This run uses the IHP SG13G2 PDK with a modified .lib file. The gates' delay, capacitance and power values were changed, so the results differ from those of the original IHP SG13G2. The other PDK files (.lef, .gds, wire RC) are unchanged.

**config.mk**
```make
export PLATFORM = ihp-sg13g2
export DESIGN_NAME = lfsr_rng
export DESIGN_NICKNAME = d
export VERILOG_FILES = /design/src/rtl/lfsr_rng.sv
export SDC_FILE = /design/constraint.sdc
export NUM_CORES = 1
export LEC_CHECK = 0
export BUFFER_PORTS_ARGS = -buffer_cell sg13g2_buf_2
export CAP_MARGIN = 30
export CORE_MARGIN = 20
export CORE_UTILIZATION = 45
export DETAILED_ROUTE_END_ITERATION = 16
export GPL_TIMING_DRIVEN = 0
export LIB_FILES = /design/modified/sg13g2_stdcell_typ_1p20V_25C.lib
export PLACE_DENSITY_LB_ADDON = 0.12
export SLEW_MARGIN = 20
export SYNTH_ARGS = -nofsm -noshare
export SYNTH_HDL_FRONTEND = slang
export SYNTH_SLANG_ARGS = --single-unit
```
**constraint.sdc**
```tcl
create_clock -name clk -period 1.5 [get_ports clk]
set_input_delay 0.075 -clock clk [delete_from_list [all_inputs] [get_ports clk]]
set_output_delay 0.075 -clock clk [all_outputs]
set_load 0.005 [all_outputs]
```
**src/rtl/lfsr_rng.sv**
```systemverilog
// -----------------------------------------------------------------------------
// lfsr_rng -- Fibonacci-style LFSR random source with a scaled-output unit.
//
// The LFSR shifts left every clock, inserting the XOR of the TAPS-selected
// state bits at bit 0. A small FSM (IDLE -> REDUCE -> DONE) turns one LFSR
// sample into (raw mod mod_val) + offset by repeated subtraction, then holds
// the result until the consumer acknowledges it.
//
// Parameters:
//   WIDTH     - LFSR / data width in bits (3..16)
//   TAPS      - feedback tap mask (WIDTH bits)
//   SEED_INIT - LFSR value applied at reset
//
// Ports:
//   clk        in   clock, all state changes on the rising edge
//   rst        in   asynchronous active-high reset
//   seed_load  in   load seed into the LFSR (wins over stepping)
//   seed       in   [WIDTH] seed value
//   mod_val    in   [WIDTH] modulus for the scaled output (0 = bypass)
//   offset     in   [WIDTH] added after reduction, wraps mod 2^WIDTH
//   req        in   request one scaled number (sampled in IDLE only)
//   ack        in   consumer accepts rnd_out (acted on in DONE only)
//   rnd_raw    out  [WIDTH] current LFSR state
//   rnd_out    out  [WIDTH] scaled result, keeps last value after ack
//   valid      out  rnd_out holds a result not yet acknowledged
//   busy       out  high while reducing
//   state_dbg  out  [2] FSM state for debug/checkers (0 IDLE, 1 REDUCE, 2 DONE)
//
// Handshake: a request is taken when req=1 in IDLE. valid rises with the
// result and stays high, with rnd_out stable, until the first cycle with
// ack=1; that edge drops valid and returns to IDLE. req outside IDLE is
// ignored, so a req coinciding with ack does not start a new request.
//
// Build option: define LFSR_LOCKUP_GUARD_EN to force an all-zero LFSR state
// to 1 on the next edge. Without it an all-zero state persists until
// seed_load or rst.
// -----------------------------------------------------------------------------
module lfsr_rng #(
  parameter int             WIDTH     = 7,
  parameter logic [WIDTH-1:0] TAPS      = 7'h60,
  parameter logic [WIDTH-1:0] SEED_INIT = {{(WIDTH-1){1'b0}}, 1'b1}
) (
  input  logic             clk,
  input  logic             rst,
  input  logic             seed_load,
  input  logic [WIDTH-1:0] seed,
  input  logic [WIDTH-1:0] mod_val,
  input  logic [WIDTH-1:0] offset,
  input  logic             req,
  input  logic             ack,
  output logic [WIDTH-1:0] rnd_raw,
  output logic [WIDTH-1:0] rnd_out,
  output logic             valid,
  output logic             busy,
  output logic [1:0]       state_dbg
);

  typedef enum logic [1:0] {
    S_IDLE   = 2'd0,
    S_REDUCE = 2'd1,
    S_DONE   = 2'd2
  } state_t;

  state_t           state_q, state_d;
  logic [WIDTH-1:0] lfsr_q;
  logic [WIDTH-1:0] work_q;
  logic [WIDTH-1:0] mod_q;
  logic [WIDTH-1:0] off_q;
  logic [WIDTH-1:0] rnd_out_q;
  logic             valid_q;
  logic             feedback;
  logic             reduce_last;

  assign feedback = ^(lfsr_q & TAPS);

  // A zero modulus must still finish in one cycle; without the explicit
  // test the work >= 0 comparison would subtract forever.
  assign reduce_last = (mod_q == '0) || (work_q < mod_q);

  // ---------------------------------------------------------------------------
  // LFSR
  // ---------------------------------------------------------------------------
  always_ff @(posedge clk or posedge rst) begin
    if (rst) begin
      lfsr_q <= SEED_INIT;
    end else if (seed_load) begin
      lfsr_q <= seed;
`ifdef LFSR_LOCKUP_GUARD_EN
    end else if (lfsr_q == '0) begin
      // All-zero is a fixed point of the XOR feedback; kick it back to 1.
      lfsr_q <= {{(WIDTH-1){1'b0}}, 1'b1};
`endif
    end else begin
      lfsr_q <= {lfsr_q[WIDTH-2:0], feedback};
    end
  end

  // ---------------------------------------------------------------------------
  // FSM: state register and next-state logic
  // ---------------------------------------------------------------------------
  always_ff @(posedge clk or posedge rst) begin
    if (rst) begin
      state_q <= S_IDLE;
    end else begin
      state_q <= state_d;
    end
  end

  always_comb begin
    state_d = state_q;
    case (state_q)
      S_IDLE:   if (req)         state_d = S_REDUCE;
      S_REDUCE: if (reduce_last) state_d = S_DONE;
      S_DONE:   if (ack)         state_d = S_IDLE;
      default:                   state_d = S_IDLE;
    endcase
  end

  // ---------------------------------------------------------------------------
  // Datapath. mod_q/off_q are captured with the sample so that later changes
  // on mod_val/offset (or a seed_load) cannot disturb a result in flight.
  // ---------------------------------------------------------------------------
  always_ff @(posedge clk or posedge rst) begin
    if (rst) begin
      work_q    <= '0;
      mod_q     <= '0;
      off_q     <= '0;
      rnd_out_q <= '0;
      valid_q   <= 1'b0;
    end else begin
      case (state_q)
        S_IDLE: begin
          if (req) begin
            work_q <= lfsr_q;
            mod_q  <= mod_val;
            off_q  <= offset;
          end
        end
        S_REDUCE: begin
          if (reduce_last) begin
            rnd_out_q <= work_q + off_q;
            valid_q   <= 1'b1;
          end else begin
            work_q <= work_q - mod_q;
          end
        end
        S_DONE: begin
          if (ack) begin
            valid_q <= 1'b0;
          end
        end
        default: begin
          valid_q <= 1'b0;
        end
      endcase
    end
  end

  assign rnd_raw   = lfsr_q;
  assign rnd_out   = rnd_out_q;
  assign valid     = valid_q;
  assign busy      = (state_q == S_REDUCE);
  assign state_dbg = state_q;

endmodule

```
**ihp-sg13g2_excerpts/config.mk**
```make
# From ihp-sg13g2/config.mk (excerpt)
# The design's config.mk overrides what is set with ?=.
export DONT_USE_CELLS += \
sg13g2_lgcp_1 \
sg13g2_sighold \
sg13g2_slgcp_1 \
sg13g2_dfrbp_2
export IO_PLACER_V ?= Metal2
export IO_PLACER_H ?= Metal3
export CORE_MARGIN ?= 17.5
export PLACE_DENSITY ?= 0.65
export MIN_ROUTING_LAYER    ?= Metal2
export MAX_ROUTING_LAYER    ?= Metal5
```
**ihp-sg13g2_excerpts/tech.lef**
```lef
# From ihp-sg13g2/lef/sg13g2_tech.lef (excerpt)
LAYER Metal2
  TYPE ROUTING ;
  DIRECTION VERTICAL ;
  PITCH 0.48 ;
  WIDTH 0.20 ;
END Metal2
LAYER Metal3
  TYPE ROUTING ;
  DIRECTION HORIZONTAL ;
  PITCH 0.42 ;
  WIDTH 0.20 ;
END Metal3
LAYER Metal4
  TYPE ROUTING ;
  DIRECTION VERTICAL ;
  PITCH 0.48 ;
  WIDTH 0.20 ;
END Metal4
LAYER Metal5
  TYPE ROUTING ;
  DIRECTION HORIZONTAL ;
  PITCH 0.42 ;
  WIDTH 0.20 ;
END Metal5
# From ihp-sg13g2/lef/sg13g2_stdcell.lef (excerpt)
SITE CoreSite
  CLASS CORE ;
  SIZE 0.48 BY 3.78 ;
END CoreSite
```
**ihp-sg13g2_excerpts/setRC.tcl**
```tcl
# From ihp-sg13g2/setRC.tcl (excerpt)
# kohm/um and pF/um, for estimates until the routed wires are extracted.
set_layer_rc -layer Metal2 -resistance 2.53519E-03 -capacitance 1.69121E-04
set_layer_rc -layer Metal3 -resistance 1.54329E-03 -capacitance 1.82832E-04
set_layer_rc -layer Metal4 -resistance 6.31424E-04 -capacitance 1.66454E-04
set_layer_rc -layer Metal5 -resistance 6.84051E-04 -capacitance 8.57431E-05
set_wire_rc -signal -resistance 2.07259E-03 -capacitance 1.73072E-04
set_wire_rc -clock -resistance 2.48603E-03 -capacitance 1.44812E-04
```
**ihp-sg13g2_excerpts/modified/cells.lib**
```liberty
/* Modified .lib (not the original IHP SG13G2 values) */
/* An excerpt, not the whole library; the values are the modified ones that the flow read. It holds,
   for a selection of cell families, the type with the most instances after synthesis of run 1. It
   also covers part of the worst setup path after layout of run 1. Some of that path's arcs have
   their delay table, with only the index points near the path's slews and loads. Of an arc's
   conditions, only those that set its delay on the path are kept. The other tables are samples, cut
   to their first index points. Other cells, attributes and tables are omitted. */
/* /design/modified/sg13g2_stdcell_typ_1p20V_25C.lib (modified) */
library (sg13g2_stdcell_typ_1p20V_25C) {
  delay_model : table_lookup;
  capacitive_load_unit (1,pf);
  leakage_power_unit : "1pW";
  time_unit : "1ns";
  voltage_unit : "1V";
  input_threshold_pct_fall : 50;
  input_threshold_pct_rise : 50;
  nom_voltage : 1.2;
  output_threshold_pct_fall : 50;
  output_threshold_pct_rise : 50;
  slew_lower_threshold_pct_fall : 20;
  slew_lower_threshold_pct_rise : 20;
  slew_upper_threshold_pct_fall : 80;
  slew_upper_threshold_pct_rise : 80;
  power_lut_template (POWER_7x7ds1) {
    variable_1 : input_transition_time;
    variable_2 : total_output_net_capacitance;
  }
  lu_table_template (TIMING_DELAY_7x7ds1) {
    variable_1 : input_net_transition;
    variable_2 : total_output_net_capacitance;
  }
  power_lut_template (passive_POWER_7x1ds1) {
    variable_1 : input_transition_time;
  }
  cell (sg13g2_a21oi_1) {
    area : 9.072;
    cell_leakage_power : 114.477;
    pin (Y) {
      direction : "output";
      function : "!((A1*A2)+B1)";
    }
    pin (A1) {
      direction : "input";
      capacitance : 0.00274267;
    }
    pin (A2) {
      direction : "input";
      capacitance : 0.00277504;
    }
    pin (B1) {
      direction : "input";
      capacitance : 0.00261924;
    }
  }
  cell (sg13g2_a221oi_1) {
    area : 14.5152;
    pin (Y) {
      direction : "output";
      function : "!((A1*A2)+(B1*B2)+C1)";
      timing () {
        related_pin : "B1";
        timing_sense : negative_unate;
        timing_type : combinational;
        when : "(A1 * !A2 * B2 * !C1)";
        cell_rise (TIMING_DELAY_7x7ds1) {
          index_1 ("0.0186, 0.0966, 0.174");
          index_2 ("0.001, 0.0234, 0.039");
          values ( \
            "0.083029, 0.257722, 0.377395", \
            "0.106231, 0.283577, 0.403769", \
            "0.12318, 0.306168, 0.426662" \
          );
        }
      }
    }
    pin (A1) {
      direction : "input";
      capacitance : 0.00269956;
    }
    pin (A2) {
      direction : "input";
      capacitance : 0.00273225;
    }
    pin (B1) {
      direction : "input";
      capacitance : 0.00266132;
    }
    pin (B2) {
      direction : "input";
      capacitance : 0.00274874;
    }
    pin (C1) {
      direction : "input";
      capacitance : 0.00259887;
    }
  }
  cell (sg13g2_and2_1) {
    area : 9.072;
    cell_leakage_power : 105.96;
    pin (X) {
      direction : "output";
      function : "(A*B)";
      timing () {
        related_pin : "A";
        timing_sense : positive_unate;
        timing_type : combinational;
        cell_rise (TIMING_DELAY_7x7ds1) {
          index_1 ("0.0186, 0.0966");
          index_2 ("0.001, 0.0234");
          values ( \
            "0.0338117, 0.0688918", \
            "0.0502285, 0.085805" \
          );
        }
      }
    }
    pin (A) {
      direction : "input";
      capacitance : 0.0019832;
    }
    pin (B) {
      direction : "input";
      capacitance : 0.00197817;
    }
  }
  cell (sg13g2_buf_1) {
    area : 7.2576;
    cell_leakage_power : 86.0473;
    pin (X) {
      direction : "output";
      function : "A";
    }
    pin (A) {
      direction : "input";
      capacitance : 0.00181071;
    }
  }
  cell (sg13g2_buf_2) {
    area : 9.072;
    pin (X) {
      direction : "output";
      function : "A";
      timing () {
        related_pin : "A";
        timing_sense : positive_unate;
        timing_type : combinational;
        cell_rise (TIMING_DELAY_7x7ds1) {
          index_1 ("0.0186, 0.0966, 0.174");
          index_2 ("0.001, 0.0468, 0.078");
          values ( \
            "0.0308376, 0.0694111, 0.0934819", \
            "0.0514296, 0.0905977, 0.114642", \
            "0.0647532, 0.104736, 0.128817" \
          );
        }
      }
    }
    pin (A) {
      direction : "input";
      capacitance : 0.00209541;
    }
  }
  cell (sg13g2_dfrbpq_1) {
    area : 48.9888;
    cell_leakage_power : 382.887;
    pin (Q) {
      direction : "output";
      function : "IQ";
      timing () {
        related_pin : "CLK";
        timing_sense : non_unate;
        timing_type : rising_edge;
        cell_rise (TIMING_DELAY_7x7ds1) {
          index_1 ("0.0186, 0.0966, 0.174");
          index_2 ("0.001, 0.0234");
          values ( \
            "0.107855, 0.152874", \
            "0.133779, 0.179194", \
            "0.151491, 0.196822" \
          );
        }
      }
    }
    pin (CLK) {
      direction : "input";
      capacitance : 0.00227114;
      internal_power () {
        rise_power (passive_POWER_7x1ds1) {
          index_1 ("0.0186, 0.0966");
          values ( \
            "0.0101631, 0.00980766" \
          );
        }
      }
    }
    pin (D) {
      direction : "input";
      capacitance : 0.00116409;
    }
    pin (RESET_B) {
      direction : "input";
      capacitance : 0.00417106;
    }
    ff (IQ,IQN) {
      clear : "RESET_B'";
      clocked_on : "CLK";
      next_state : "D";
    }
  }
  cell (sg13g2_inv_1) {
    area : 5.4432;
    cell_leakage_power : 71.1936;
    pin (Y) {
      direction : "output";
      function : "!(A)";
      timing () {
        related_pin : "A";
        timing_sense : negative_unate;
        timing_type : combinational;
        cell_rise (TIMING_DELAY_7x7ds1) {
          index_1 ("0.0186, 0.0966, 0.174");
          index_2 ("0.001, 0.0234");
          values ( \
            "0.0178913, 0.0738603", \
            "0.0346551, 0.11082", \
            "0.0430296, 0.140096" \
          );
        }
      }
    }
    pin (A) {
      direction : "input";
      capacitance : 0.0025807;
    }
  }
  cell (sg13g2_mux2_1) {
    area : 18.144;
    cell_leakage_power : 251.266;
    pin (X) {
      direction : "output";
      function : "(!S*A0)+(S*A1)";
      timing () {
        related_pin : "A0";
        timing_sense : positive_unate;
        timing_type : combinational;
        cell_rise (TIMING_DELAY_7x7ds1) {
          index_1 ("0.0186, 0.0966, 0.174");
          index_2 ("0.001, 0.0234, 0.039");
          values ( \
            "0.0567666, 0.107509, 0.139404", \
            "0.0822841, 0.133266, 0.16523", \
            "0.0996486, 0.151272, 0.183339" \
          );
        }
      }
      internal_power () {
        related_pin : "S";
        rise_power (POWER_7x7ds1) {
          index_1 ("0.0186, 0.0966");
          index_2 ("0.001, 0.0234");
          values ( \
            "0.0127075, 0.0132403", \
            "0.0125796, 0.0130854" \
          );
        }
      }
    }
    pin (A0) {
      direction : "input";
      capacitance : 0.00286397;
    }
    pin (A1) {
      direction : "input";
      capacitance : 0.00297115;
    }
    pin (S) {
      direction : "input";
      capacitance : 0.00520182;
    }
  }
  cell (sg13g2_nand2_1) {
    area : 7.2576;
    cell_leakage_power : 116.994;
    pin (Y) {
      direction : "output";
      function : "!(A*B)";
    }
    pin (A) {
      direction : "input";
      capacitance : 0.00328996;
    }
    pin (B) {
      direction : "input";
      capacitance : 0.00339506;
    }
  }
  cell (sg13g2_nand2b_1) {
    area : 9.072;
    pin (Y) {
      direction : "output";
      function : "!(!A_N*B)";
      timing () {
        related_pin : "A_N";
        timing_sense : positive_unate;
        timing_type : combinational;
        cell_rise (TIMING_DELAY_7x7ds1) {
          index_1 ("0.0186, 0.0966");
          index_2 ("0.001, 0.0234, 0.039");
          values ( \
            "0.0510481, 0.115212, 0.157862", \
            "0.0837323, 0.148455, 0.191289" \
          );
        }
      }
    }
    pin (A_N) {
      direction : "input";
      capacitance : 0.00255609;
    }
    pin (B) {
      direction : "input";
      capacitance : 0.00344892;
    }
  }
  cell (sg13g2_nor2_1) {
    area : 7.2576;
    cell_leakage_power : 74.6312;
    pin (Y) {
      direction : "output";
      function : "!(A+B)";
      timing () {
        related_pin : "A";
        timing_sense : negative_unate;
        timing_type : combinational;
        cell_rise (TIMING_DELAY_7x7ds1) {
          index_1 ("0.0186, 0.0966, 0.174");
          index_2 ("0.001, 0.0234, 0.039");
          values ( \
            "0.0247493, 0.102021, 0.154991", \
            "0.0387103, 0.120384, 0.173531", \
            "0.0462961, 0.136406, 0.190231" \
          );
        }
      }
    }
    pin (A) {
      direction : "input";
      capacitance : 0.00328393;
    }
    pin (B) {
      direction : "input";
      capacitance : 0.00315258;
    }
  }
  cell (sg13g2_o21ai_1) {
    area : 9.072;
    cell_leakage_power : 174.763;
    pin (Y) {
      direction : "output";
      function : "!((A1+A2)*B1)";
      timing () {
        related_pin : "A2";
        timing_sense : negative_unate;
        timing_type : combinational;
        cell_fall (TIMING_DELAY_7x7ds1) {
          index_1 ("0.0186, 0.0966");
          index_2 ("0.001, 0.0234");
          values ( \
            "0.0243799, 0.0828773", \
            "0.0387907, 0.104619" \
          );
        }
      }
      timing () {
        related_pin : "B1";
        timing_sense : negative_unate;
        timing_type : combinational;
        when : "(!A1 * A2)";
        cell_rise (TIMING_DELAY_7x7ds1) {
          index_1 ("0.0186, 0.0966");
          index_2 ("0.001, 0.0234, 0.039");
          values ( \
            "0.016251, 0.0643951, 0.0968136", \
            "0.030995, 0.0912987, 0.124422" \
          );
        }
      }
    }
    pin (A1) {
      direction : "input";
      capacitance : 0.00316926;
    }
    pin (A2) {
      direction : "input";
      capacitance : 0.00314016;
    }
    pin (B1) {
      direction : "input";
      capacitance : 0.00301705;
    }
  }
  cell (sg13g2_or4_1) {
    area : 14.5152;
    cell_leakage_power : 126.591;
    pin (X) {
      direction : "output";
      function : "(A+B+C+D)";
      timing () {
        related_pin : "B";
        timing_sense : positive_unate;
        timing_type : combinational;
        cell_fall (TIMING_DELAY_7x7ds1) {
          index_1 ("0.0186, 0.0966");
          index_2 ("0.001, 0.0234");
          values ( \
            "0.1505, 0.222654", \
            "0.172516, 0.244801" \
          );
        }
      }
    }
    pin (A) {
      direction : "input";
      capacitance : 0.00297603;
    }
    pin (B) {
      direction : "input";
      capacitance : 0.00287172;
    }
    pin (C) {
      direction : "input";
      capacitance : 0.00283405;
    }
    pin (D) {
      direction : "input";
      capacitance : 0.00273963;
    }
  }
  cell (sg13g2_xnor2_1) {
    area : 14.5152;
    cell_leakage_power : 169.447;
    pin (Y) {
      direction : "output";
      function : "!(A^B)";
      timing () {
        related_pin : "A";
        timing_sense : non_unate;
        timing_type : combinational;
        cell_rise (TIMING_DELAY_7x7ds1) {
          index_1 ("0.0186, 0.0966");
          index_2 ("0.001, 0.0234, 0.039");
          values ( \
            "0.0533082, 0.182687, 0.27082", \
            "0.080299, 0.214211, 0.302701" \
          );
        }
      }
      internal_power () {
        related_pin : "B";
        rise_power (POWER_7x7ds1) {
          index_1 ("0.0186, 0.0966");
          index_2 ("0.001, 0.0234");
          values ( \
            "0.00970469, 0.00966435", \
            "0.00929331, 0.00948565" \
          );
        }
      }
    }
    pin (A) {
      direction : "input";
      capacitance : 0.00618397;
    }
    pin (B) {
      direction : "input";
      capacitance : 0.00559714;
    }
  }
}
```
Results with the modified .lib:
After elaboration in Yosys (flattened, before gate mapping)
Cells that the tools add are included.

word-level totals
  output and inout port bits = 18
  bits in registers = 38
  bits of input ports = 26
  logic and storage cells = 38

cells by class
  magnitude comparators = 1
  multiplexer cells = 11
  bitwise operators = 1
  add/sub/neg operators = 2
  reductions and logical operators = 10
  equal/unequal tests = 6

operators with widths
  kind                number
  $mux 7              3
  $pmux 7 s2          1
  $reduce_and 3->1    3
  $add 7x7->7         1
  $logic_not 7->1     1
  $lt 7x7->1          1
  $reduce_xor 7->1    1
  $sub 7x7->7         1
  $mux 2              3
  $ne 2x2->1 const B  3
  $pmux 2 s3          1
  $reduce_and 2->1    2
  $pmux 1 s3          1
  $eq 2x1->1 const B  1
  $eq 2x2->1 const B  1
  $logic_not 2->1     1
  $mux 1              2
  $ne 2x1->1 const B  1
  $reduce_bool 2->1   1
  $logic_or 1x1->1    1
  $not 1->1           1

Depth between registers and ports, before layout
Gate-level depths: netlist of run 1.

  word-level depth = 4
  gate-level depth with buffers = 11
  depth with buffers taken out = 8

Worst setup path after synthesis of run 1
OpenSTA, ideal clock, no wires.

  path kind = reg-to-reg
  from = register work_q[0]
  to = register work_q[0]
  arrival time = 1.301 ns
  data required time = 1.418 ns
  setup slack = 0.117 ns
  clock period less this slack = 1.383 ns
  path buffers = 1
  cell stages (with the launch flop) = 10
  setup time = 0.082 ns
  cells stage by stage = dfrbpq_1 -> buf_16 -> nand2b_2 -> a221oi_1 -> or4_1 -> a221oi_1 -> nand4_1 -> nand2_1 -> a21oi_1 -> or3_1

on the way
  longest elaborated chain between the ends = 4
  elaborated cells on any way between the ends = 7
  those cells by class = add/sub (1); order compare (1); eq/ne (1); mux (2); reduce/logical (2)

ends and longest elaborated chain
  item                               RTL line  RTL
  start, declared                    66        logic [WIDTH-1:0] work_q;
  start signal, assigned             134       work_q <= lfsr_q;
  start signal, assigned             144       work_q <= work_q - mod_q;
  $lt 7x7->1                         78        assign reduce_last = (mod_q == '0) || (work_q < mod_q);
  $logic_or 1x1->1                   78
  $ne 2x2->1 (no source line)        n/a
  $reduce_and 3->1 (no source line)  n/a

Parallel ways exist; a longest one is shown, timed or not. The select of a mux whose other input is x is not followed.
A chain may end at the register's enable or synchronous reset.

Worst setup path in the final report of run 1
  from = register work_q[2]
  to = register rnd_out_q[0] (netlist: rnd_out[0])

on the way
  longest elaborated chain between the ends = 3

ends and longest elaborated chain
  item                               RTL line  RTL
  $lt 7x7->1                         78
  $logic_or 1x1->1                   78
  $reduce_and 2->1 (no source line)  n/a
  end signal, assigned               141       rnd_out_q <= work_q + off_q;
  end, declared                      69        logic [WIDTH-1:0] rnd_out_q;

Every way passes these cells.

Cells and area after synthesis of run 1, for the excerpt's cell types
instances and area
  cell type         number  total area (um^2)
  dfrbpq_1          38      1861.6
  mux2_1            20      362.9
  xnor2_1           20      290.3
  a21oi_1           17      154.2
  nand2_1           17      123.4
  o21ai_1           15      136.1
  nor2_1            15      108.9
  inv_1             11      59.9
  buf_1             9       65.3
  nand2b_1          6       54.4
  a221oi_1          5       72.6
  or4_1             2       29.0
  and2_1            2       18.1
  buf_2             2       18.1
  other types (13)  27      337.4
  all cells         206     3692.3

Cell delays on the worst setup path of the routed design of run 1
Extracted parasitics: loads include the wires, and delays are computed at the effective capacitance, not at the whole load.

launch
  path kind = reg-to-reg
  clock arrival at the launching flip-flop = 0.1107 ns

arc by arc
  cell type  arc       edge in and out  input wire delay (ns)  input slew (ns)  load capacitance (pF)  cell delay (ns)  arrival at the output (ns)
  dfrbpq_1   CLK -> Q  rise -> rise     0.0000                 0.0211           0.0042                 0.1150           0.2257
  buf_2      A -> X    rise -> rise     0.0000                 0.0196           0.0125                 0.0407           0.2665
  buf_1      A -> X    rise -> rise     0.0001                 0.0198           0.0411                 0.0906           0.3572
  nand2b_1   A_N -> Y  rise -> rise     0.0003                 0.0949           0.0040                 0.0917           0.4493
  a221oi_1   B1 -> Y   rise -> fall     0.0000                 0.0348           0.0076                 0.0705           0.5198
  or4_1      B -> X    fall -> fall     0.0001                 0.0807           0.0089                 0.1934           0.7132
  a221oi_1   B1 -> Y   fall -> rise     0.0001                 0.0489           0.0040                 0.1154           0.8286
  buf_2      A -> X    rise -> rise     0.0000                 0.1031           0.0105                 0.0606           0.8893
  buf_1      A -> X    rise -> rise     0.0002                 0.0196           0.0192                 0.0567           0.9462
  o21ai_1    A2 -> Y   rise -> fall     0.0001                 0.0470           0.0043                 0.0386           0.9849
  nand3_1    B -> Y    fall -> rise     0.0000                 0.0311           0.0037                 0.0410           1.0259
  buf_1      A -> X    rise -> rise     0.0000                 0.0416           0.0313                 0.0808           1.1067
  buf_1      A -> X    rise -> rise     0.0003                 0.0733           0.0121                 0.0581           1.1651
  buf_1      A -> X    rise -> rise     0.0000                 0.0321           0.0400                 0.0918           1.2569
  nand2_1    B -> Y    rise -> fall     0.0007                 0.0926           0.0037                 0.0698           1.3274
  o21ai_1    B1 -> Y   fall -> rise     0.0000                 0.0397           0.0019                 0.0222           1.3497

end of the path
  arrival time = 1.3497 ns
  data required time = 1.5291 ns
  setup slack = 0.1794 ns

Results with the modified .lib:
==> reports/results.ini, run 1 <==
[power_and_ir_drop]
p_per_area_mw_per_mm2=1030
ir_drop_mv=6.59
pwr-share-comb_pct=44.1
p_int_mw=3.16
swShare_pct=28.9
pwr-share-clk_pct=10.4
sequentialPowerShare_pct=45.5
p_leak_nw=243
switchingPower_mw=1.28

[worst_setup_path]
critical_path_class=flip-flop to flip-flop
timing.rr.end=rnd_out[0]$_DFFE_PP0P_
worstPathArrival_ns=1.35
cp_max_fo=8
worst_path_largest_cell_delay_ns=0.19
start_kind=flip-flop
cpMostUsedCell=buf_1
cp-end-kind=flip-flop
cp-startpoint=work_q[2]$_DFFE_PP0P_
r2r_cells=15
crit_path_top_delay_cell=or4_1
critPathTopFamily=buffers and inverters
path_cells=buf_2 > buf_1 > nand2b_1 > a221oi_1 > or4_1 > a221oi_1 > buf_2 > buf_1 > o21ai_1 > nand3_1 > buf_1 > buf_1 > buf_1 > nand2_1 > o21ai_1
reg2reg_from=work_q[2]$_DFFE_PP0P_
crit_required_ns=1.53
path_buf_inv=7
r2r_slack_ns=0.18

[synth]
yosysSeqAreaShare_pct=50.4
yosysTopAreaCell=dfrbpq_1
syn-cell-area_mm2=0.00369
avgSynthCellArea_um2=17.9
synth_common_cells=dfrbpq_1 (38), mux2_1 (20), xnor2_1 (20), a21oi_1 (17), nand2_1 (17)
syn_nets=232
yosys.area.top_type_share_pct=50.4
netlist_instances=206
synth_seq_cells=38
netlist_top_cells_area=dfrbpq_1 (50%), mux2_1 (9.8%), xnor2_1 (7.9%)
yosysUniqueCellTypes=27
synthFlopType=dfrbpq_1
yosys_warnings=1
synth_most_common_cell=dfrbpq_1

[job]
cap_violations=0

[placement]
io_buffers=42
place_area_mm2=0.00416
dp_slack_ns=-0.203
gp_congestion=0.512
hpwl_um=5270

[clock_tree]
cts.clk_slew.worst_paths_ns=0.02
clock_path_buffers=2
numCtsBuffers=9
clock_latency_ns=0.11
hold_buffers=0
cts_tree=built
cts_sinks=38
cts_resized=0
htreeDepth=3
root_buffer=buf_4

[sta]
hold_viol_final=0
drv_fanout=0
worstMarginPinSlew_ns=0.207
clock_skew_ns=0.00172
setup_viol_count_final=0
slew_headroom_pct=91.8
min_period_over_period_pct=88.0
finalCriticalPeriod_ns=1.32
timing.final.ws_setup_ns=0.179
finalMaxSlewViolations=0
worst_hold_slack_ns=0.0558
rsz0062_at_grt=no
timing.fmax_mhz=757

[floorplan]
coreArea_mm2=0.00785
die_w_um=131
row_count=23
dieArea_mm2=0.0171
num_io_pins=44
initial_core_util_pct=47.1
nWellTaps=0
fp.dieH_um=131

[final_layout]
area_growth_pct=17.2
drive_above_1_share_pct=21.2
final_area_mm2=0.00433
num_antenna_cells=0
nets=300
n_fill_cell=454
final_core_util_pct=55.2

[drt]
via_per_inst=5.65
routed.top_layer=Metal4
post-route-drc-count=0
wl_um=6710
detail-route-antenna-nets=0
wl_metal3_um=3090
wl_metal4_um=79
wl_per_cell_um=24.5
drt_iter0_markers=66
metal2Wirelength_um=3530
vias=1548
drt-pass1-iter-count=5

[hold_path]
min_path_type=input pin to flip-flop
hold_end=rnd_raw[0]$_DFF_PP1_
hold_depth=2
hp-start=seed[0]

[grt]
grt_pass1_vias=1622
overflow=0
grt_use_total_pct=5.70
grt_max_degree=9
grt_pass1_wl_um=10600
antenna_found_initial=0

[run_status]
status=completed

[stage by stage]
step                instances  setup TNS (ns)  total power, mW
CTS                       274               0             4.47
global route              274               0             4.73
floorplan                 206               0             3.49
global placement          248          -0.867             3.89
finish                    274               0             4.44
detailed placement        260           -1.12             3.96
[routing by layer]
metal | up-vias | GRT usage [%]
Metal5 | - | 0
Metal2 | 661 | 13.9
Metal3 | 16 | 9.36
Metal4 | 0 | 0.0827
Metal1 | 871 | -
[power by group through the flow]
stage                     sequential (mW)  combinational [mW]  clock, mW
after CTS                            2.02                1.97      0.475
after global placement               2.02                1.87          0
after global routing                 2.06                2.16      0.517
final                                2.02                1.96      0.462
after detailed placement             2.03                1.93          0
after floorplan                      1.98                1.51          0
[repair_timing]
item                                   CTS  global route
setup endpoints to repair                9             0
endpoints found under the hold margin    0             0
setup buffers                            3             0
[cells in the final DEF (no fill, tap or decap), types with 6 or more instances in the layout]
cell type	netlist	routed
nor2_1	15	15
inv_1	11	13
mux2_1	20	20
xnor2_1	20	20
buf_4	0	9
buf_1	9	22
o21ai_1	15	15
nand2b_1	6	6
buf_2	2	46
a21oi_1	17	17
nor3_1	10	10
dfrbpq_1	38	38
nand2_1	17	17
[final cells by class]
| cell class | instances | area, um^2 | share of cell area (%) |
|---|---|---|---|
| plain buffers | 13 | 152 | 3.52 |
| clock buffers | 9 | 131 | 3.02 |
| clock inverters | 2 | 10.9 | 0.252 |
| inverters | 11 | 59.9 | 1.38 |
| multi-input cells | 144 | 1620 | 37.4 |
| flip-flops and latches | 38 | 1860 | 43.0 |
| repair buffers | 57 | 494 | 11.4 |
[state kept, by name, indices dropped and copies added (netlist names)]
name,flops
rnd_out,7
state_dbg,2
off_q,7
work_q,7
rnd_raw,7
mod_q,7
valid,1
[how the worst max path moves through the flow]
stage                        endpoint  cells past startpoint
6_report       rnd_out[0]$_DFFE_PP0P_                     15
5_1_grt        rnd_out[1]$_DFFE_PP0P_                     14
4_1_cts        rnd_out[1]$_DFFE_PP0P_                     15
3_5_place_dp    work_q[0]$_DFFE_PP0P_                     10
3_3_place_gp    work_q[0]$_DFFE_PP0P_                      9
2_1_floorplan   work_q[0]$_DFFE_PP0P_                      9
[cell families (layout without fill, tap and decap cells)]
kind of cell              count (synthesis)  after routing  synth area share (%)
AOI/OAI and AO/OA                        38             38                  10.1
DFF                                      38             38                  50.4
xor gates and xnor gates                 24             24                  9.43
buffers and inverters                    24             92                  5.75
and+or+nand+nor                          62             62                  14.4
muxes                                    20             20                  9.83
(Power assumes the default switching activity.)
==> run 2: changes to the inputs <==
--- a/config.mk
+++ b/config.mk
@@ -9,6 +9,7 @@
 export CAP_MARGIN = 30
 export CORE_MARGIN = 20
 export CORE_UTILIZATION = 45
+export CTS_BUF_LIST = sg13g2_buf_8
 export DETAILED_ROUTE_END_ITERATION = 16
 export GPL_TIMING_DRIVEN = 0
 export LIB_FILES = /design/modified/sg13g2_stdcell_typ_1p20V_25C.lib
Results with the modified .lib:
==> reports/results.ini, run 2 (synthesis results as in run 1) <==
[drt]
wl_per_cell_um=24.5
wl_metal3_um=3110
detail-route-antenna-nets=0
metal2Wirelength_um=3540
via_per_inst=5.70
post-route-drc-count=0
wl_metal4_um=59
vias=1561
drt_iter0_markers=57
drt-pass1-iter-count=4
wl_um=6710

[clock_tree]
cts_tree=built
cts_sinks=38
clock_latency_ns=0.08
numCtsBuffers=9
cts_resized=0
clock_path_buffers=2
hold_buffers=0
post-cts-setup-buffer-count=3
cts.clk_slew.worst_paths_ns=0.01
htreeDepth=3
root_buffer=buf_8

[placement]
place_area_mm2=0.00416
io_buffers=42
hpwl_um=5270
gp_congestion=0.512

[power_and_ir_drop]
swShare_pct=27.8
p_per_area_mw_per_mm2=1070
switchingPower_mw=1.31
p_int_mw=3.41
ir_drop_mv=6.68
pwr-share-clk_pct=15.8
p_leak_nw=240
sequentialPowerShare_pct=42.8
pwr-share-comb_pct=41.4

[final_layout]
multi_input_area_mm2=0.00162
nets=300
mostFrequentLayoutCells=buf_2 (46), dfrbpq_1 (38), buf_1 (22)
area_growth_pct=19.4
num_antenna_cells=0
n_fill_cell=449
final_common_cell=buf_2
final_core_util_pct=56.2
final_area_mm2=0.00441
drive_above_1_share_pct=21.2
regArea_mm2=0.00186

[sta]
rsz0062_at_grt=no
worstMarginPinSlew_ns=0.191
clock_skew_ns=0.00177
finalMaxSlewViolations=0
min_period_over_period_pct=88.1
timing.fmax_mhz=757
finalCriticalPeriod_ns=1.32
hold_viol_final=0
drv_fanout=0
setup_viol_count_final=0
slew_headroom_pct=92.4

[run_status]
status=completed

[worst_setup_path]
path_buf_inv=7
cp-end-kind=flip-flop
worstPathArrival_ns=1.32
worst_path_largest_cell_delay_ns=0.19
cpMostUsedCell=buf_1
crit_path_top_delay_cell=or4_1
critical_path_class=flip-flop to flip-flop
crit_required_ns=1.50
cp_max_fo=8
critPathTopFamily=buffers and inverters
path_cells=buf_2 > buf_1 > nand2b_1 > a221oi_1 > or4_1 > a221oi_1 > buf_2 > buf_1 > o21ai_1 > nand3_1 > buf_1 > buf_1 > buf_1 > nand2_1 > o21ai_1
start_kind=flip-flop

[floorplan]
die_w_um=131
initial_core_util_pct=47.1
coreArea_mm2=0.00785
dieArea_mm2=0.0171
nWellTaps=0
num_io_pins=44
fp.dieH_um=131
row_count=23

[job]
cap_violations=0

[grt]
antenna_found_initial=0
grt_pass1_vias=1623
grt_pass1_wl_um=10500
grt_max_degree=9
overflow=0
grt_use_total_pct=5.72

[hold_path]
min_path_type=input pin to flip-flop

## run 2: per-stage QoR
stage	total power [mW]	hold slack [ns]	setup slack [ns]	setup TNS, ns	cells
floorplan	3.49	0.132	0.117	0	206
global placement	3.89	0.166	-0.170	-0.867	248
detailed placement	3.96	0.171	-0.203	-1.12	260
CTS	4.75	0.0776	0.187	0	274
global route	5.01	0.0795	0.0362	0	274
finish	4.72	0.0835	0.179	0	274
## run 2: power groups by stage
stage	clock network (mW)	logic [mW]	registers (mW)
6_report	0.745	1.96	2.02
5_1_grt	0.796	2.15	2.06
4_1_cts	0.757	1.97	2.03
3_5_place_dp	0	1.93	2.03
3_3_place_gp	0	1.87	2.02
2_1_floorplan	0	1.51	1.98
## run 2: layer usage
metal	global-route usage, %	vias to the layer above	share of wire, %
Metal3	9.28	13	46
Metal5	0	-	0
Metal4	0	0	0.88
Metal2	14.2	676	53
Metal1	-	872	-
## run 2: final timing paths
check	startpoint	end	slack [ns]	cells past startpoint
min in group asynchronous	rst	work_q[4]$_DFFE_PP0P_	0.17	2
worst min register to register	rnd_out[2]$_DFFE_PP0P_	rnd_out[2]$_DFFE_PP0P_	0.19	2
max in group asynchronous	rst	rnd_out[2]$_DFFE_PP0P_	1.06	4
worst min-delay path	seed[0]	rnd_raw[0]$_DFF_PP1_	0.08	2
worst max-delay path	work_q[2]$_DFFE_PP0P_	rnd_out[0]$_DFFE_PP0P_	0.18	15
worst max register to register	work_q[2]$_DFFE_PP0P_	rnd_out[0]$_DFFE_PP0P_	0.18	15
## run 2: worst register-to-register path: cells and delay by family (launching register included)
| family | cells | stage delay (ns) |
|---|---|---|
| AOI/OAI and AO/OA | 4 | 0.25 |
| buffers and inverters | 7 | 0.48 |
| DFF | 1 | 0.11 |
| and+or+nand+nor | 4 | 0.39 |
## run 2: layout make-up
| class | count | area share [%] |
|---|---|---|
| sequential | 38 | 42.2 |
| multi-input combinational | 144 | 36.7 |
| timing repair buffer | 57 | 11.2 |
| clock buffer | 9 | 4.81 |
| buffer | 13 | 3.46 |
| inverter | 11 | 1.36 |
| clock inverter | 2 | 0.247 |
==> run 3: changes to the inputs <==
--- a/config.mk
+++ b/config.mk
@@ -5,10 +5,10 @@
 export SDC_FILE = /design/constraint.sdc
 export NUM_CORES = 1
 export LEC_CHECK = 0
-export BUFFER_PORTS_ARGS = -buffer_cell sg13g2_buf_2
+export BUFFER_PORTS_ARGS = -buffer_cell sg13g2_buf_1
 export CAP_MARGIN = 30
 export CORE_MARGIN = 20
-export CORE_UTILIZATION = 45
+export CORE_UTILIZATION = 51
 export CTS_BUF_LIST = sg13g2_buf_8
 export DETAILED_ROUTE_END_ITERATION = 16
 export GPL_TIMING_DRIVEN = 0
Results with the modified .lib:
==> reports/results.ini, run 3 (synthesis results as in run 1) <==
[sta]
finalMaxSlewViolations=0
clock_skew_ns=0.00320
drv_fanout=0
worstMarginPinSlew_ns=0.208
finalCriticalPeriod_ns=1.36
min_period_over_period_pct=90.4
rsz0062_at_grt=no
timing.fmax_mhz=738
setup_viol_count_final=0
hold_viol_final=0
slew_headroom_pct=91.7

[final_layout]
n_fill_cell=348
regArea_mm2=0.00186
final_core_util_pct=64.9
final_area_mm2=0.00435
drive_above_1_share_pct=5.78
multi_input_area_mm2=0.00162
instances_no_fill=277
mostFrequentLayoutCells=buf_1 (67), dfrbpq_1 (38), mux2_1 (20), xnor2_1 (20)
nets=303
num_antenna_cells=0
final_common_cell=buf_1
area_growth_pct=17.9

[worst_setup_path]
cp_max_fo=8
timing.rr.end=work_q[4]$_DFFE_PP0P_
crit_path_top_delay_cell=or4_1
path_cells=buf_2 > buf_1 > nand2b_1 > a221oi_1 > or4_1 > a221oi_1 > buf_2 > buf_2 > nand4_1 > buf_1 > buf_1 > a21oi_1 > xnor2_1 > a21oi_1
worstPathArrival_ns=1.35
r2r_cells=14
worst_path_largest_cell_delay_ns=0.19
reg2reg_from=work_q[2]$_DFFE_PP0P_
start_kind=flip-flop
critical_path_class=flip-flop to flip-flop
critPathTopFamily=buffers and inverters
r2r_slack_ns=0.14
crit_required_ns=1.50
path_buf_inv=6
cp-end-kind=flip-flop

[floorplan]
initial_core_util_pct=55.1
num_io_pins=44
nWellTaps=0
dieArea_mm2=0.0156
fp.dieH_um=125
row_count=21
die_w_um=125
coreArea_mm2=0.00671

[hold_path]
min_path_type=input pin to flip-flop
hold_depth=2
hold_end=rnd_raw[0]$_DFF_PP1_
hp-start=seed[0]

[power_and_ir_drop]
sequentialPowerShare_pct=42.8
switchingPower_mw=1.34
pwr-share-clk_pct=15.6
fin_total_pwr_mw=4.72
ir_drop_mv=4.18
p_leak_nw=168
pwr-share-comb_pct=41.5
p_per_area_mw_per_mm2=1080
swShare_pct=28.4
p_int_mw=3.38

[clock_tree]
clock_path_buffers=2
clock_latency_ns=0.08
cts.clk_slew.worst_paths_ns=0.01
cts_sinks=38
cts_tree=built
htreeDepth=3
hold_buffers=0
numCtsBuffers=9
root_buffer=buf_8

[placement]
gp_congestion=0.531
dp.cells=260
hpwl_um=5100
place_area_mm2=0.00408
io_buffers=42

[run_status]
status=completed

[grt]
antenna_found_initial=0
grt_max_degree=9
grt_use_total_pct=6.12
grt_pass1_vias=1605
overflow=0
grt_pass1_wl_um=10400

[drt]
vias=1608
wl_per_cell_um=24.0
drt-pass1-iter-count=4
via_per_inst=5.81
drt_iter0_markers=109
post-route-drc-count=0
wl_um=6660
detail-route-antenna-nets=0

[job]
cap_violations=0

run 3: changes by cell type in the layout (fill, tap and decap cells not counted), sizes merged:
cell  delta
buf      +3
run 3: how the worst max path moves through the flow:
stage,startpoint,end,slack (ns),cells past startpoint
floorplan,work_q[0]$_DFFE_PP0P_,work_q[0]$_DFFE_PP0P_,0.12,9
detailed placement,work_q[2]$_DFFE_PP0P_,work_q[0]$_DFFE_PP0P_,-0.19,10
CTS,work_q[2]$_DFFE_PP0P_,rnd_out[1]$_DFFE_PP0P_,0.20,14
global route,work_q[2]$_DFFE_PP0P_,rnd_out[1]$_DFFE_PP0P_,0.01,14
finish,work_q[2]$_DFFE_PP0P_,work_q[4]$_DFFE_PP0P_,0.14,14
global placement,work_q[0]$_DFFE_PP0P_,work_q[0]$_DFFE_PP0P_,-0.17,9
run 3: metal layers:
layer | part of all wire, % | vias up | routed length [um] | track usage, %
Metal1 | - | 874 | - | -
Metal2 | 55 | 703 | 3670 | 15.4
Metal3 | 44 | 31 | 2910 | 9.78
Metal4 | 1.3 | 0 | 84 | 0
Metal5 | 0 | - | 0 | 0
run 3: power by group through the flow:
stage,combinational [mW],clock (mW),sequential [mW]
detailed placement,1.88,0,2.03
global placement,1.82,0,2.02
floorplan,1.51,0,1.98
finish,1.96,0.736,2.02
CTS,1.94,0.752,2.02
global route,2.15,0.786,2.06
run 3: per-stage QoR:
stage          setup WS [ns]  setup TNS, ns  hold slack [ns]
5_1_grt               0.0141              0           0.0846
2_1_floorplan          0.117              0            0.132
6_report               0.144              0           0.0872
3_3_place_gp          -0.171         -0.837            0.166
4_1_cts                0.195              0           0.0816
3_5_place_dp          -0.193         -0.991            0.170
run 3: final cells by class:
cell class | instances | area share [%]
inverters | 11 | 1.37
flip-flops and latches | 38 | 42.7
multi-input cells | 144 | 37.2
repair buffers | 60 | 10.1
plain buffers | 13 | 3.50
clock inverters | 2 | 0.250
clock buffers | 9 | 4.88
run 3: repair_timing:
| action | 4_1_cts | 5_1_grt |
|---|---|---|
| pin swaps | 2 | 0 |
| gates cloned | 0 | 0 |
| endpoints found under the hold margin | 0 | 0 |
| setup buffers | 5 | 1 |
| setup endpoints to repair | 8 | 1 |
| gates resized for setup | 0 | 0 |
